<file path="src/rtl/id_hazard_scoreboard.sv">
// -----------------------------------------------------------------------------
// id_hazard_scoreboard
//
// Register-dependency scoreboard and interlock controller for the decode stage.
// Each architectural register 1..31 has a 2-bit count of issued instructions
// that still owe a register-file write. The instruction in ID is stalled while
// any register it reads has a nonzero count. A drain request stalls issue until
// every count is zero, then pulses Drained_out for one cycle.
//
// Ports:
//   Clk_in            clock, rising edge
//   Reset_in          asynchronous active-high reset
//   Instruction_ID    instruction in ID (rs=[25:21], rt=[20:16], rd=[15:11])
//   Valid_ID          ID holds a real instruction
//   Use_rs_ID/Use_rt_ID  instruction reads rs / rt
//   RegWrite_ID       instruction writes a register
//   RegDst_ID         destination is rd (1) or rt (0)
//   JAL_ID            destination forced to register 31
//   Flush_in          kill the ID instruction this cycle (blocks issue only)
//   RegWrite_WB       register-file write this cycle
//   WriteRegister_WB  register being written back
//   Drain_in          drain request pulse (honoured only in RUN)
//   Stall_out         hold PC and IF/ID, insert bubble into ID/EX
//   Pending_out       bit i set when register i has a nonzero count
//   Drained_out       one-cycle pulse when the drain completes
//   Error_out         sticky count overflow/underflow flag
//   StallCount_out    (only with ID_SCOREBOARD_STALLCNT_EN) saturating count
//                     of RUN cycles with Stall_out asserted
//
// Build option: define ID_SCOREBOARD_STALLCNT_EN to add StallCount_out.
// -----------------------------------------------------------------------------
module id_hazard_scoreboard (
    input  logic        Clk_in,
    input  logic        Reset_in,
    input  logic [31:0] Instruction_ID,
    input  logic        Valid_ID,
    input  logic        Use_rs_ID,
    input  logic        Use_rt_ID,
    input  logic        RegWrite_ID,
    input  logic        RegDst_ID,
    input  logic        JAL_ID,
    input  logic        Flush_in,
    input  logic        RegWrite_WB,
    input  logic [4:0]  WriteRegister_WB,
    input  logic        Drain_in,
    output logic        Stall_out,
    output logic [31:0] Pending_out,
    output logic        Drained_out,
    output logic        Error_out
`ifdef ID_SCOREBOARD_STALLCNT_EN
    ,
    output logic [31:0] StallCount_out
`endif
);

    typedef enum logic [1:0] {
        ST_RUN,
        ST_DRAIN,
        ST_DONE
    } state_t;

    state_t      state, state_next;
    logic [1:0]  cnt      [32];
    logic [1:0]  cnt_next [32];
    logic [4:0]  rs, rt, rd, dst;
    logic        hazard, issue, retire, all_zero, err_event;
    logic [31:0] inc_vec, dec_vec;

    assign rs  = Instruction_ID[25:21];
    assign rt  = Instruction_ID[20:16];
    assign rd  = Instruction_ID[15:11];
    assign dst = JAL_ID ? 5'd31 : (RegDst_ID ? rd : rt);

    // Register 0 is never tracked, so its pending bit is tied low.
    always_comb begin
        Pending_out[0] = 1'b0;
        for (int i = 1; i < 32; i++) begin
            Pending_out[i] = (cnt[i] != 2'd0);
        end
    end

    assign all_zero = ~|Pending_out;

    // Uses registered counts only: a writeback in this cycle does not release
    // the stall until the following cycle.
    assign hazard = Valid_ID &
                    ((Use_rs_ID & (rs != 5'd0) & Pending_out[rs]) |
                     (Use_rt_ID & (rt != 5'd0) & Pending_out[rt]));

    // FSM next-state and outputs.
    // NOTE: every always_comb output gets a default first so no path leaves it
    // unassigned, which would otherwise infer a latch.
    always_comb begin
        state_next  = state;
        Stall_out   = hazard;
        Drained_out = 1'b0;
        unique case (state)
            ST_RUN: begin
                if (Drain_in) state_next = ST_DRAIN;
            end
            ST_DRAIN: begin
                Stall_out = 1'b1;
                if (all_zero) state_next = ST_DONE;
            end
            ST_DONE: begin
                Stall_out   = 1'b1;
                Drained_out = 1'b1;
                state_next  = ST_RUN;
            end
            default: state_next = ST_RUN;
        endcase
    end

    // Stall_out already covers DRAIN/DONE, so no issue happens while draining.
    assign issue  = Valid_ID & RegWrite_ID & ~Stall_out & ~Flush_in & (dst != 5'd0);
    assign retire = RegWrite_WB & (WriteRegister_WB != 5'd0);

    assign inc_vec = issue  ? (32'd1 << dst)              : 32'd0;
    assign dec_vec = retire ? (32'd1 << WriteRegister_WB) : 32'd0;

    // Per-register count update. Simultaneous issue and retire cancel out;
    // over/underflow holds the count and raises the error flag.
    always_comb begin
        err_event   = 1'b0;
        cnt_next[0] = 2'd0;
        for (int i = 1; i < 32; i++) begin
            cnt_next[i] = cnt[i];
            if (inc_vec[i] && !dec_vec[i]) begin
                if (cnt[i] == 2'd3) err_event = 1'b1;
                else                cnt_next[i] = cnt[i] + 2'd1;
            end else if (dec_vec[i] && !inc_vec[i]) begin
                if (cnt[i] == 2'd0) err_event = 1'b1;
                else                cnt_next[i] = cnt[i] - 2'd1;
            end
        end
    end

    // NOTE: sequential state uses non-blocking assignments so every flop
    // samples the pre-edge values regardless of statement order.
    // NOTE: the count array is real state that must start at zero, so it is
    // reset explicitly rather than treated as an uninitialised memory.
    always_ff @(posedge Clk_in or posedge Reset_in) begin
        if (Reset_in) begin
            state     <= ST_RUN;
            Error_out <= 1'b0;
            for (int i = 0; i < 32; i++) cnt[i] <= 2'd0;
        end else begin
            state <= state_next;
            if (err_event) Error_out <= 1'b1;
            for (int i = 0; i < 32; i++) cnt[i] <= cnt_next[i];
        end
    end

`ifdef ID_SCOREBOARD_STALLCNT_EN
    always_ff @(posedge Clk_in or posedge Reset_in) begin
        if (Reset_in) begin
            StallCount_out <= 32'd0;
        end else if ((state == ST_RUN) && Stall_out && (StallCount_out != 32'hFFFF_FFFF)) begin
            StallCount_out <= StallCount_out + 32'd1;
        end
    end
`endif

endmodule

</file>
<file path="config.mk">
export PLATFORM = asap7
export DESIGN_NAME = id_hazard_scoreboard
export DESIGN_NICKNAME = d
export VERILOG_FILES = /design/src/rtl/id_hazard_scoreboard.sv
export SDC_FILE = /design/constraint.sdc
export NUM_CORES = 1
export LEC_CHECK = 0
export BUFFER_PORTS_ARGS = -buffer_cell BUFx2_ASAP7_75t_R
export CORE_MARGIN = 1.2
export CORE_UTILIZATION = 54
export CORNER = BC
export DETAILED_ROUTE_END_ITERATION = 8
export PLACE_DENSITY_LB_ADDON = 0.05
export REMOVE_ABC_BUFFERS = 1
export SKIP_LAST_GASP = 1
export SLEW_MARGIN = 25
export SYNTH_ARGS = -nofsm -noshare
export SYNTH_HDL_FRONTEND = slang
export SYNTH_SLANG_ARGS = --single-unit
</file>
<file path="constraint.sdc">
# times in ps, capacitances in fF
create_clock -name Clk_in -period 340 [get_ports Clk_in]
set_input_delay 51 -clock Clk_in [delete_from_list [all_inputs] [get_ports Clk_in]]
set_output_delay 51 -clock Clk_in [all_outputs]
set_load 5 [all_outputs]
</file>
# --- After elaboration in Yosys (flattened, before gate mapping) ---
# Index checks and enable logic that the tools add are counted.
totals:
  reg_bits: 65
  word_cells: 726
  out_inout_bits: 35
  in_bits: 48
classes:
  n_bitwise: 13
  n_shift: 2
  reduce_logical: 256
  n_mux: 261
  eq_ne: 97
  order_cmp: 2
  n_addsub: 62
op_table:
  columns: ["cell", "n"]
  rows:
  - ["two-way mux 2 bit", 126]
  - ["two-way mux 1 bit", 128]
  - ["!= test 2 bit, second input constant", 64]
  - ["nonzero test 2 bit", 62]
  - ["AND reduction 3 bit", 31]
  - ["== test 2 bit, second input constant", 32]
  - ["logical NOT 2 bit", 32]
  - ["two-way mux 32 bit", 2]
  - ["left shift 1 x 5 -> 32 bit, first input constant", 2]
  - ["adder 2 x 1 -> 2 bit, second input constant", 31]
  - ["logical AND 1 bit", 62]
  - ["logical NOT 1 bit", 62]
  - ["subtractor 2 x 1 -> 2 bit, second input constant", 31]
  - ["OR reduction 31 bit", 1]
  - ["nonzero test 5 bit", 4]
  - ["< comparator 5 x 6 -> 1 bit, second input constant", 2]
  - ["AND 1 bit", 10]
  - ["binary-select mux 1 bit (select 5 bit)", 2]
  - ["two-way mux 5 bit", 2]
  - ["case mux 2 bit (2 select lines)", 1]
  - ["== test 2 x 1 -> 1 bit, second input constant", 1]
  - ["NOT 1 bit", 2]
  - ["AND reduction 2 bit", 1]
  - ["OR reduction 2 bit", 1]
  - ["bitwise OR 1 bit", 1]

# --- Depth between registers and ports, before layout ---
# Gate-level depths: netlist (run 1).
depth:
  word_depth: 106
  mapped_depth: 15

# --- Least setup slack after synthesis (run 1) ---
# No wires, ideal clock.
synth_path:
  path_kind: "reg2reg"
  from: "register cnt[11] (netlist name)"
  to: "register Error_out"
  t_arrival_ps: 367.6
  setup_ps: 6.0
  period_less_slack_ps: 373.6
  slack_ps: -33.6
  path_stages_with_launch: 14
  path_buffers: 2
  cell_sequence: "DFFASRHQNx1 -> NAND2x1 -> OA211x2 -> OR4x1 -> AO221x1 -> OA211x2 -> BUFx6f -> BUFx6f -> OR5x1 -> AO22x1 -> OR5x1 -> OR5x1 -> OR4x1 -> OR4x1"
synth_between:
  elab_chain_cells: 106
  elab_cells_between_ends: 232
synth_rtl:
  columns: ["element", "line", "rtl"]
  rows:
  - ["start, declared", "63", "logic [1:0] cnt [32];"]
  - ["nonzero test 2 bit *", "78", "Pending_out[i] = (cnt[i] != 2'd0);"]
  - ["net Pending_out[26]", "47", "output logic [31:0] Pending_out,"]
  - ["binary-select mux 1 bit (select 5 bit), on equally long branches", "87, 88", null]
  - ["two-way mux 1 bit, on equally long branches", "87, 88", null]
  - ["AND 1 bit, on equally long branches", "87, 88", null]
  - ["bitwise OR 1 bit *", "87", "((Use_rs_ID & (rs != 5'd0) & Pending_out[rs]) |"]
  - ["AND 1 bit *", "86", "assign hazard = Valid_ID &"]
  - ["two-way mux 1 bit *", "97", "unique case (state)"]
  - ["[... 91 more ...]", null, null]
  - ["two-way mux 1 bit", "131", "end else if (dec_vec[i] && !inc_vec[i]) begin"]
  - ["two-way mux 1 bit", "128", "if (inc_vec[i] && !dec_vec[i]) begin"]
  - ["two-way mux 1 bit", "132", "if (cnt[i] == 2'd0) err_event = 1'b1;"]
  - ["two-way mux 1 bit", "131", null]
  - ["two-way mux 1 bit", "128", null]
  - ["two-way mux 1 bit", "132", null]
  - ["two-way mux 1 bit", "131", null]
  - ["two-way mux 1 bit *", "128", null]
  - ["end signal, assigned", "145", "Error_out <= 1'b0;"]
  - ["end signal, assigned", "149", "if (err_event) Error_out <= 1'b1;"]
  - ["end, declared", "49", "output logic Error_out"]
# Mark *: on every way through the listed nets, which the timed path passes. The rest lies on a longest branch. The select of a mux whose other input is x is not followed.
# A chain may end at the register's enable or synchronous reset.

# --- Final worst setup path (run 1) ---
layout_path:
  from: "register cnt[0] (netlist name)"
  to: "register Error_out"
layout_between:
  elab_chain_cells: 106
  elab_cells_between_ends: 232
layout_rtl:
  columns: ["element", "line", "rtl"]
  rows:
  - ["nonzero test 2 bit", "78", null]
  - ["binary-select mux 1 bit (select 5 bit), on equally long branches", "87, 88", null]
  - ["two-way mux 1 bit, on equally long branches", "87, 88", null]
  - ["AND 1 bit, on equally long branches", "87, 88", null]
  - ["bitwise OR 1 bit", "87", null]
  - ["AND 1 bit", "86", null]
  - ["two-way mux 1 bit", "97", null]
  - ["NOT 1 bit", "115", "assign issue = Valid_ID & RegWrite_ID & ~Stall_out & ~Flush_in & (dst != 5'd0);"]
  - ["[... 90 more ...]", null, null]
  - ["two-way mux 1 bit", "131", null]
  - ["two-way mux 1 bit", "128", null]
  - ["two-way mux 1 bit", "132", null]
  - ["two-way mux 1 bit", "131", null]
  - ["two-way mux 1 bit", "128", null]
  - ["two-way mux 1 bit", "132", null]
  - ["two-way mux 1 bit", "131", null]
  - ["two-way mux 1 bit *", "128", null]
# Every way passes the cells marked *; elsewhere a longest branch is shown, timed or not. The select of a mux whose other input is x is not followed.

==> results.md, run 1 <==
* Multi-input gate area at between 60 and 70 µm²
* Via count at between 9000 and 10000
* Yosys reg bits at 65
* Comb power frac at between 40% and 50%
* Reg2reg start: cnt[0]
* Final count of hold timing violations at 0
* Global-route wire length before repair at around 4300 µm
* Cts hold-fix bufs at 0
* Relative slew margins at a little under two thirds
* Clock slew at reported path FFs at between 15 and 20 ps
* Cells on worst reg2reg path at 12
* Clk_skew at 3.45 ps
* Switch Pwr at around 440 µW
* Number of global-route vias before repair at 8215
* Number of H-tree levels at 3
* Synth top area share at 25.5%
* Crit path capture: Error_out
* Hold_ws at about 17 ps
* ANT nets after route at 0
* Post-synthesis average cell area at 0.119 µm²
* Crit path time final at roughly 360 ps
* Worst path required time at ~380 ps
* Total CTS buffers at 9
* PortBufs at 64
* GRT overflow at 0
* Slowest cell on crit path: DFFASRHQNx1
* Placement Setup Slack at -47.4 ps
* Die Width at ~16 µm
* Arrival @ worst endpoint at between 400 and 500 ps
* Site Rows at 49
* Area leader, netlist: DFFASRHQNx1
* Initial Util at 54.8%
* Top post-synthesis cells by area: DFFASRHQNx1, AND3x1, AO21x1
* Worst-Margin Slew at around 120 ps
* Critical path class: reg2reg
* Fin crit share at 105%
* Ys flop type: DFFASRHQNx1
* Post-Syn Area at 96.7 µm²
* Placed Cells incl. Taps at 1168
* Cell internal pwr at 687 µW
* Failing checks: negative setup slack
* Most numerous cell on the critical path: OR4x1
* 1st-pass router iterations at 5
* Crit path buf inv count at 1
* Yosys synthesis warning count at 1
* Tot GR Track Use at roughly 14%
* Mapped Cells at 810
* Clk buf depth at 2
* Final setup viols at 3
* Leakage power at 0.0853 µW
* FF+latch area at about 25 µm²
* Fillers at ~1000
* Largest net degree at the start of global routing at 38
* Highest clock rate at 2800 MHz
* MaxCap Viol Count at 0
* Antenna cells at 0
* Share of cells above drive strength 1 at between 40% and 50%
* CP Launch Type: flip-flop
* R2R setup slack at -17 ps
* Synth cell types at 43
* Worst setup startpoint: cnt[0]
* Pwr per Cell Area at slightly above 9000 mW/mm²
* Chip Height at between 15 and 20 µm
* Root Buffer: BUFx4
* Nets at 1145
* Worst-path fanout max at 6
* Delay-heaviest family, CP: compound AO/OA/AOI/OAI gates
* Power share of the clock group at 19.9%
* Crit path depth at 12
* Async SR Flop Fraction at 100%
* Fin. max-slew vios at 0
* TritonCTS Sinks at 65
* Drt wl/cell at ~2.4 µm
* Min-Delay Path Class: in2async
* CTS tree: built
* Via density per instance at roughly 7.7
* Slack of the critical path at -17.5 ps
* Post-route insts no fill at between 1000 and 1500
* DR iter-0 viols at roughly 260
* Outcome: complete, but fails checks
* Crit path cell chain: BUFx3, NAND3x1, OA211x2, OA31x2, AO221x1, OA211x2, OR3x1, OA21x2, AO32x1, OR4x1, OR4x1, OR4x1
* Fin Setup TNS at -22.7 ps
* Layout area overhead at 27.7%
* Die Footprint at 249 µm²
* I/O pin total at 83
* Clock latency on the worst-skew pair at a little under 50 ps
* DRC Markers at 0
* Routed WL at roughly 2900 µm
* Post-synthesis sequential area ratio at 25.5%
* RSZ-0062 raised after global routing: yes
* Part of the power in registers at between 30% and 40%
* Core region area at around 180 µm²
* Switching share of power at around two fifths
* DP HPWL at 2320 µm
* Util after Layout at 70.0%
* Crit end category: flip-flop
* FF-to-FF End: Error_out
* Crit-path max cell delay at between 40 and 50 ps
* RD Place Congestion at between 0.6 and 0.7
* Max VDD drop at 2.68 mV
cell type report:
cell class              count  area share (%)
well taps                  98            2.31
tie cells                  66            2.34
clock buffers              12            1.17
clock inverters             4           0.248
repair buffers            280            20.2
flip-flops and latches     65            20.0
inverters                  98            3.53
multi-input cells         577            50.2
worst reg2reg max path: cells and delay by family, from the launching register on:
kind / cells / stage delay (ps)
buffers and inverters: 1 / 18
and+or+nand+nor: 5 / 128
DFF: 1 / 48
AOI/OAI and AO/OA: 6 / 158
cell usage after synthesis, types with 2 or more instances:
library cell  number
INVx1             95
DFFASRHQNx1       65
AND3x1            58
AO21x1            58
OR3x1             49
NAND2x1           48
OAI21x1           41
AND2x2            40
BUFx2             39
NOR2x1            37
OA211x2           33
OA21x2            27
OR5x1             27
OR4x1             23
OR2x2             21
BUFx3             19
AOI21x1           17
AOI211x1          16
NAND3x1           15
AND4x1             8
AO221x1            7
OA31x2             7
OAI22x1            7
BUFx6f             6
NAND2x2            5
NOR3x1             5
AO32x1             4
BUFx4f             4
OA33x2             4
AO211x2            3
AO22x1             3
AO31x2             3
INVx2              3
AND5x1             2
XNOR2x2            2
XOR2x2             2
sequential cells by signal, summed over array words and instances (netlist names):
signal	count
state	2
cnt	62
Error_out	1
placed cells by master, fill, tap and decap left out, drive strengths merged, types with 2 or more instances in the layout:
master,Yosys,final
BUF,69,292
INV,98,102
DFFASRHQN,65,65
TIEHI,1,65
AND3,58,58
AO21,58,58
NAND2,53,53
OR3,49,49
OAI21,41,41
AND2,40,40
NOR2,38,38
OA211,33,34
OA21,27,27
OR5,27,27
OR4,23,23
OR2,21,21
AOI21,17,17
AOI211,16,16
NAND3,15,15
AND4,8,8
OA31,7,7
AO221,7,7
OAI22,7,7
NOR3,5,5
OA33,4,4
AO32,4,4
AO31,3,3
AO211,3,3
AO22,3,3
AND5,2,2
XNOR2,2,2
XOR2,2,2
repair_timing:
| action | 4_1_cts | 5_1_grt |
|---|---|---|
| gates resized for setup | 5 | 9 |
| pin swaps | 4 | 10 |
| gates cloned | 1 | 0 |
| setup buffers | 5 | 11 |
| endpoints found under the hold margin | 0 | 0 |
| endpoints found under the setup margin | 11 | 9 |
kinds of logic after synthesis:
| kind of cell | Yosys count | synth area share [%] |
|---|---|---|
| compound gates | 233 | 29.1 |
| xor+xnor | 4 | 0.663 |
| buf+inv | 167 | 10.8 |
| flops | 65 | 25.5 |
| other cells | 2 | 0.0904 |
| simple gates | 339 | 33.9 |
stage by stage:
step                cell area, µm²  total power (µW)
finish                         123              1130
detailed placement             120               883
global route                   123              1160
global placement               120               874
CTS                            122              1110
floorplan                     93.4               687
power groups by stage:
stage                     combinational, µW  sequential, µW  clock [µW]
after global routing                    558             367         235
after CTS                               521             362         225
after floorplan                         271             416           0
after global placement                  504             370           0
final                                   540             364         224
after detailed placement                513             371           0
routing by layer:
| layer | share of wire, % | up-vias | GRT usage (%) | routed length, µm |
|---|---|---|---|---|
| M4 | 14 | 92 | 4.33 | 408 |
| M3 | 50 | 769 | 29.8 | 1440 |
| M2 | 32 | 4933 | 30.3 | 929 |
| M6 | 0.070 | 0 | 0 | 2 |
| M5 | 3.3 | 2 | 3.37 | 96 |
| M1 | - | 3394 | - | - |
| M7 | 0 | - | 0 | 0 |
how the worst min path moves through the flow:
stage              from       to  slack [ps]
2_1_floorplan   cnt[55]  cnt[55]          43
3_3_place_gp    cnt[55]  cnt[55]          50
3_5_place_dp    cnt[55]  cnt[55]          51
4_1_cts        Reset_in  cnt[28]          20
5_1_grt        Reset_in  cnt[28]          18
6_report       Reset_in  cnt[28]          17
(Power assumes the default switching activity.)
==> run 2: changes to the inputs <==
RECOVER_POWER = 100   (was unset)
REMOVE_ABC_BUFFERS = unset   (was 1)
==> run 2 against run 1 <==
Against the previous run: the flow still finishes with violations (negative setup slack); clock power shrank 2%; critical endpoint unchanged; count of clock-buffer cells in the layout down 1; final cell count shrank 0.67%; utilization shrank 1.2 points; hold slack gained 7.4 ps; sequential share of layout area up 0.34 points; worst setup slack improved by 8.6 ps; via count shrank 0.17%; maximum frequency rose by 2.5%.
==> results.md, run 2 (synthesis gave the netlist of run 1 again) <==
* Fin. max-slew vios at 0 (unchanged)
* Via density per instance at 7.70 (was 7.66)
* CTS tree: built (unchanged)
* Crit-path max cell delay at 48 ps (about the same)
* Tot GR Track Use at 13.9% (was 14.0%)
* M4 WL post-DR at 417 µm (was 408 µm)
* Fin crit share at 103% (was 105%)
* Routed M2 length at 938 µm (was 929 µm)
* Core region area at 176 µm² (unchanged)
* Clock slew at reported path FFs at 18 ps (about the same)
* Critical path class: reg2reg (unchanged)
* Nets at 1137 (was 1145)
* Failing checks: negative setup slack (unchanged)
* DP HPWL at 2310 µm (was 2320 µm)
* Leakage power at 0.0816 µW (was 0.0853 µW)
* Relative slew margins at 65.9% (was 63.4%)
* Cell internal pwr at 656 µW (was 687 µW)
* DRC Markers at 0 (unchanged)
* CP Launch Type: flip-flop (unchanged)
* Highest clock rate at 2870 MHz (was 2800 MHz)
* Arrival @ worst endpoint at 394 ps (was 401 ps)
* Clk buf depth at 2 (unchanged)
* 1st-pass router iterations at 4 (was 5)
* Largest net degree at the start of global routing at 66 (was 38)
* Root Buffer: BUFx4 (unchanged)
* Pwr per Cell Area at 9080 mW/mm² (was 9130 mW/mm²)
* RD Place Congestion at 0.616 (was 0.650)
* Global-route wire length before repair at 4310 µm (about the same)
* PortBufs at 64 (unchanged)
* Chip Height at 15.8 µm (unchanged)
* Worst-Margin Slew at 109 ps (was 117 ps)
* Comb power frac at 46.8% (was 47.9%)
* Power share of the clock group at 20.0% (was 19.9%)
* Number of global-route vias before repair at 8336 (was 8215)
* Crit path buf inv count at 2 (was 1)
* Most common cell after layout, fill and taps aside: BUFx3 (unchanged)
* Slowest cell on crit path: DFFASRHQNx1 (unchanged)
* Total CTS buffers at 9 (unchanged)
* M3 Routed Length at 1390 µm (was 1440 µm)
* Number of H-tree levels at 3 (unchanged)
* Initial Util at 54.8% (unchanged)
* MaxCap Viol Count at 0 (unchanged)
* ANT nets after route at 0 (unchanged)
* Worst path required time at 385 ps (was 383 ps)
* Die Width at 15.8 µm (unchanged)
* Min-Delay Path Class: in2async (unchanged)
* Final setup viols at 2 (was 3)
* Crit path time final at 349 ps (was 357 ps)
* TritonCTS Sinks at 65 (unchanged)
* Switch Pwr at 445 µW (was 441 µW)
* Largest register by flop count: cnt (unchanged)
* Max reg flops at 62 (unchanged)
* Placement Setup Slack at -42.8 ps (was -47.4 ps)
* Part of the power in registers at 33.2% (was 32.3%)
* Site Rows at 49 (unchanged)
* Worst-path fanout max at 11 (was 6)
* Largest regs: cnt (62), state (2), Error_out (1) (unchanged)
* Routed WL at 2830 µm (was 2870 µm)
* Most numerous cell on the critical path: OR4x1 (unchanged)
* Crit path cell chain: AND2x2, INVx2, AND3x1, OR4x1, AO221x1, AO32x1, BUFx6f, OR5x1, OA21x2, AO32x1, OR4x1, OR4x1, OR4x1 (was BUFx3, NAND3x1, OA211x2, OA31x2, AO221x1, OA211x2, OR3x1, OA21x2, AO32x1, OR4x1, OR4x1, OR4x1)
* GRT overflow at 0 (unchanged)
* Clock latency on the worst-skew pair at 49 ps (about the same)
* I/O pin total at 83 (unchanged)
* Outcome: complete, but fails checks (unchanged)
* Crit end category: flip-flop (unchanged)
* Via count at 9174 (was 9190)
* Final count of hold timing violations at 0 (unchanged)
* Switching share of power at 40.4% (was 39.1%)
* Clk_skew at 3.85 ps (was 3.45 ps)
* Total power at 1100 µW (was 1130 µW)
* Commonest cells after routing, fill and taps aside: BUFx3, BUFx2, INVx1 (was BUFx3, INVx1, DFFASRHQNx1, TIEHIx1, BUFx2)
* Layout area overhead at 25.5% (was 27.7%)
* Drt wl/cell at 2.38 µm (was 2.40 µm)
* Max VDD drop at 3.21 mV (was 2.68 mV)
* Antenna cells at 0 (unchanged)
* RSZ-0062 raised after global routing: yes (unchanged)
* DR iter-0 viols at 249 (was 257)
* Fillers at 1059 (was 974)
* Share of cells above drive strength 1 at 41.0% (was 41.6%)
* Delay-heaviest family, CP: simple AND/OR/NAND/NOR gates (was compound AO/OA/AOI/OAI gates)
* Slack of the critical path at -8.93 ps (was -17.5 ps)
* Die Footprint at 249 µm² (unchanged)
[run 2: final timing paths]
check / to / from / depth (start not counted) / slack (ps)
min in group Clk_in: state[0] / Drain_in / 4 / 35
max in group asynchronous: cnt[59] / Reset_in / 4 / 169
max reg2reg: Error_out / cnt[1] / 13 / -9
min: cnt[6] / Reset_in / 2 / 24
max: Error_out / cnt[1] / 13 / -9
min reg2reg: cnt[55] / cnt[55] / 2 / 52
[run 2: cell type report]
type	instances	area, µm²	area share [%]
inverter	98	4.34	3.58
multi-input combinational	577	62.0	51.1
tap	98	2.86	2.35
timing repair buffer	272	23.0	19.0
tie	66	2.89	2.38
clock inverter	5	0.452	0.372
sequential	65	24.6	20.3
clock buffer	11	1.22	1.01
[run 2: metrics by stage]
stage	cell area (µm²)	TNS, ps	std cells	hold slack (ps)	utilization [%]
4_1_cts	122	-16.8	1187	34.5	69.0
5_1_grt	121	-48.1	1192	24.7	68.8
3_5_place_dp	120	-615	1167	51.9	67.7
6_report	121	-17.6	1192	24.1	68.8
2_1_floorplan	100	-23.5	874	43.0	-
3_3_place_gp	120	-464	1167	50.3	67.7
[run 2: power groups by stage]
stage	Combinational, µW	Clock [µW]	Sequential [µW]
3_5_place_dp	514	0	374
6_report	515	220	366
4_1_cts	517	220	367
3_3_place_gp	505	0	374
5_1_grt	535	230	369
2_1_floorplan	371	0	371
[run 2: routing by layer]
layer | part of all wire, % | GRT usage, %
M6 | 0 | 0
M7 | 0 | 0
M2 | 33 | 31.8
M5 | 3.0 | 3.71
M4 | 15 | 3.69
M3 | 49 | 28.4
[run 2: repair_timing]
| item | in CTS | in global routing |
|---|---|---|
| gates cloned | 1 | 0 |
| setup endpoints to repair | 4 | 5 |
| hold buffers | 0 | 0 |
| pin swaps | 2 | 4 |
| setup buffers | 3 | 3 |
| gates resized for setup | 5 | 2 |
[run 2: worst register-to-register path: cells and delay by family, from the launching register on]
family,cells,stage delay (ps)
AOI/OAI and AO/OA,4,92
buffers and inverters,2,23
DFF,1,48
and+or+nand+nor,7,182
==> run 3: changes to the inputs <==
CELL_PAD_IN_SITES_DETAIL_PLACEMENT = 1   (was unset)
CELL_PAD_IN_SITES_GLOBAL_PLACEMENT = 2   (was unset)
CORE_UTILIZATION = 35   (was 54)
==> run 3 against run 2 <==
Against the previous run: the run still ends with negative setup slack unresolved; power down 0.28%; utilization decreased by 24 points; die area rose by 45%; clock power fell by 6%; sequential cell count stayed put; worst setup slack got worse by 16 ps; first-iteration DRC count increased by 6.0%; routed wire length grew 19%; critical path type unchanged; highest routed layer unchanged.
==> results.md, run 3 (synthesis gave the netlist of run 1 again) <==
* Number of H-tree levels at 3 (unchanged)
* Hold_ws at 36.7 ps (was 24.1 ps)
* I/O pin total at 83 (unchanged)
* Core region area at 273 µm² (was 176 µm²)
* Via count at 9110 (was 9174)
* CTS tree: built (unchanged)
* Die Width at 19.0 µm (was 15.8 µm)
* 1st-pass router iterations at 4 (unchanged)
* Via density per instance at 7.50 (was 7.70)
* Root Buffer: BUFx4 (unchanged)
* DR iter-0 viols at 264 (was 249)
* Routed M2 length at 1350 µm (was 938 µm)
* GRT overflow at 0 (unchanged)
* Switch Pwr at 457 µW (was 445 µW)
* Relative slew margins at 24.1% (was 65.9%)
* Worst-Margin Slew at 243 ps (was 109 ps)
* Part of the power in registers at 33.5% (was 33.2%)
* Largest net degree at the start of global routing at 34 (was 66)
* M3 Routed Length at 1700 µm (was 1390 µm)
* Cts hold-fix bufs at 0 (unchanged)
* Clock latency on the worst-skew pair at 50 ps (was 49 ps)
* Chip Height at 19.0 µm (was 15.8 µm)
* TritonCTS Sinks at 65 (unchanged)
* ANT nets after route at 0 (unchanged)
* Comb power frac at 47.7% (was 46.8%)
* Share of cells above drive strength 1 at 41.1% (was 41.0%)
* Total CTS buffers at 9 (unchanged)
* Tot GR Track Use at 11.1% (was 13.9%)
* RD Place Congestion at 0.616 (about the same)
* Arrival @ worst endpoint at 409 ps (was 394 ps)
* DRC Markers at 0 (unchanged)
* MaxCap Viol Count at 0 (unchanged)
* Drt wl/cell at 2.77 µm (was 2.38 µm)
* Most common cell after layout, fill and taps aside: BUFx3 (unchanged)
* Global-route wire length before repair at 4900 µm (was 4310 µm)
* Initial Util at 35.4% (was 54.8%)
* Max reg flops at 62 (unchanged)
* Worst-path fanout max at 12 (was 11)
* M4 WL post-DR at 258 µm (was 417 µm)
* Die Footprint at 362 µm² (was 249 µm²)
* Cell internal pwr at 642 µW (was 656 µW)
* Layout area overhead at 27.1% (was 25.5%)
* Commonest cells after routing, fill and taps aside: BUFx3, INVx1, BUFx2 (was BUFx3, BUFx2, INVx1)
* Fin crit share at 107% (was 103%)
* Largest regs: cnt (62), state (2), Error_out (1) (unchanged)
* Clock slew at reported path FFs at 21 ps (was 18 ps)
* Nets at 1136 (was 1137)
* Failing checks: negative setup slack (unchanged)
* Power share of the clock group at 18.8% (was 20.0%)
* Design area at 123 µm² (was 121 µm²)
* RSZ-0062 raised after global routing: yes (unchanged)
* Number of global-route vias before repair at 8551 (was 8336)
* Critical path class: reg2reg (unchanged)
* Antenna cells at 0 (unchanged)
* Cell area after placement at 120 µm² (about the same)
* Pwr per Cell Area at 8940 mW/mm² (was 9080 mW/mm²)
* Leakage power at 0.0837 µW (was 0.0816 µW)
* Placed Cells incl. Taps at 1192 (was 1167)
* DP HPWL at 2800 µm (was 2310 µm)
* Fin. max-slew vios at 0 (unchanged)
* Crit path time final at 365 ps (was 349 ps)
* Clk buf depth at 2 (unchanged)
* Largest register by flop count: cnt (unchanged)
* CP Launch Type: flip-flop (unchanged)
* Site Rows at 61 (was 49)
* Slack of the critical path at -24.6 ps (was -8.93 ps)
* Final setup viols at 6 (was 2)
* Min-Delay Path Class: in2reg (was in2async)
* Clk_skew at 4.37 ps (was 3.85 ps)
* Routed WL at 3370 µm (was 2830 µm)
* Crit end category: flip-flop (unchanged)
* Max VDD drop at 3.29 mV (was 3.21 mV)
* Top layer in use: M5 (unchanged)
* Final count of hold timing violations at 0 (unchanged)
* Highest clock rate at 2740 MHz (was 2870 MHz)
* PortBufs at 64 (unchanged)
* Switching share of power at 41.6% (was 40.4%)
* Util after Layout at 45.0% (was 68.8%)
* Post-route insts no fill at 1215 (was 1192)
* Outcome: complete, but fails checks (unchanged)
* Worst path required time at 384 ps (was 385 ps)
## run 3: metrics by stage
stage / total power (µW) / setup WS (ps) / TNS, ps
CTS: 1100 / -19.9 / -47.5
finish: 1100 / -24.6 / -58.9
global placement: 883 / -48.1 / -556
global route: 1140 / -31.0 / -161
floorplan: 743 / -23.5 / -23.5
detailed placement: 894 / -48.5 / -739
## run 3: cell type report
type | instances | area, µm²
clock buffer | 10 | 0.991
clock inverter | 6 | 0.525
fill | 1935 | 150
inverter | 98 | 4.34
multi-input combinational | 576 | 62.0
sequential | 65 | 24.6
tap | 122 | 3.56
tie | 66 | 2.89
timing repair buffer | 272 | 23.9
## run 3: path summary, 6_finish.rpt
kind	startpoint	to	slack (ps)	depth (start not counted)
worst max-delay path	cnt[3]	Error_out	-25	13
worst min-delay path	Drain_in	state[0]	37	4
worst max register to register	cnt[3]	Error_out	-25	13
worst min register to register	cnt[55]	cnt[55]	52	2
max in group asynchronous	Reset_in	cnt[44]	173	3
min in group asynchronous	Reset_in	cnt[61]	50	2
## run 3: routing by layer
layer | global-route usage, % | vias to the layer above
M1 | - | 3373
M2 | 25.9 | 5215
M3 | 23.4 | 466
M4 | 2.41 | 56
M5 | 1.93 | 0
M6 | 0 | 0
M7 | 0 | -
## run 3: power groups by stage
stage | sequential (µW) | combinational, µW | clock (µW)
after floorplan | 371 | 371 | 0
after global placement | 378 | 506 | 0
after detailed placement | 379 | 515 | 0
after CTS | 369 | 524 | 208
after global routing | 371 | 546 | 218
final | 368 | 524 | 207
## run 3: critical path, stage by stage, from the launching register on
cell,delay (ps)
DFFASRHQNx1,46
BUFx3,17
NAND3x1,7
OA211x2,26
OR4x1,25
AO221x1,21
AO32x1,23
BUFx6f,16
OR5x1,36
AND4x1,16
OR5x1,37
OR5x1,32
OR4x1,27
OR4x1,23
## run 3: repair_timing
item	4_1_cts	5_1_grt
endpoints found under the setup margin	5	20
pin swaps	1	6
gates resized for setup	6	8
gates cloned	0	0
setup buffers	3	4
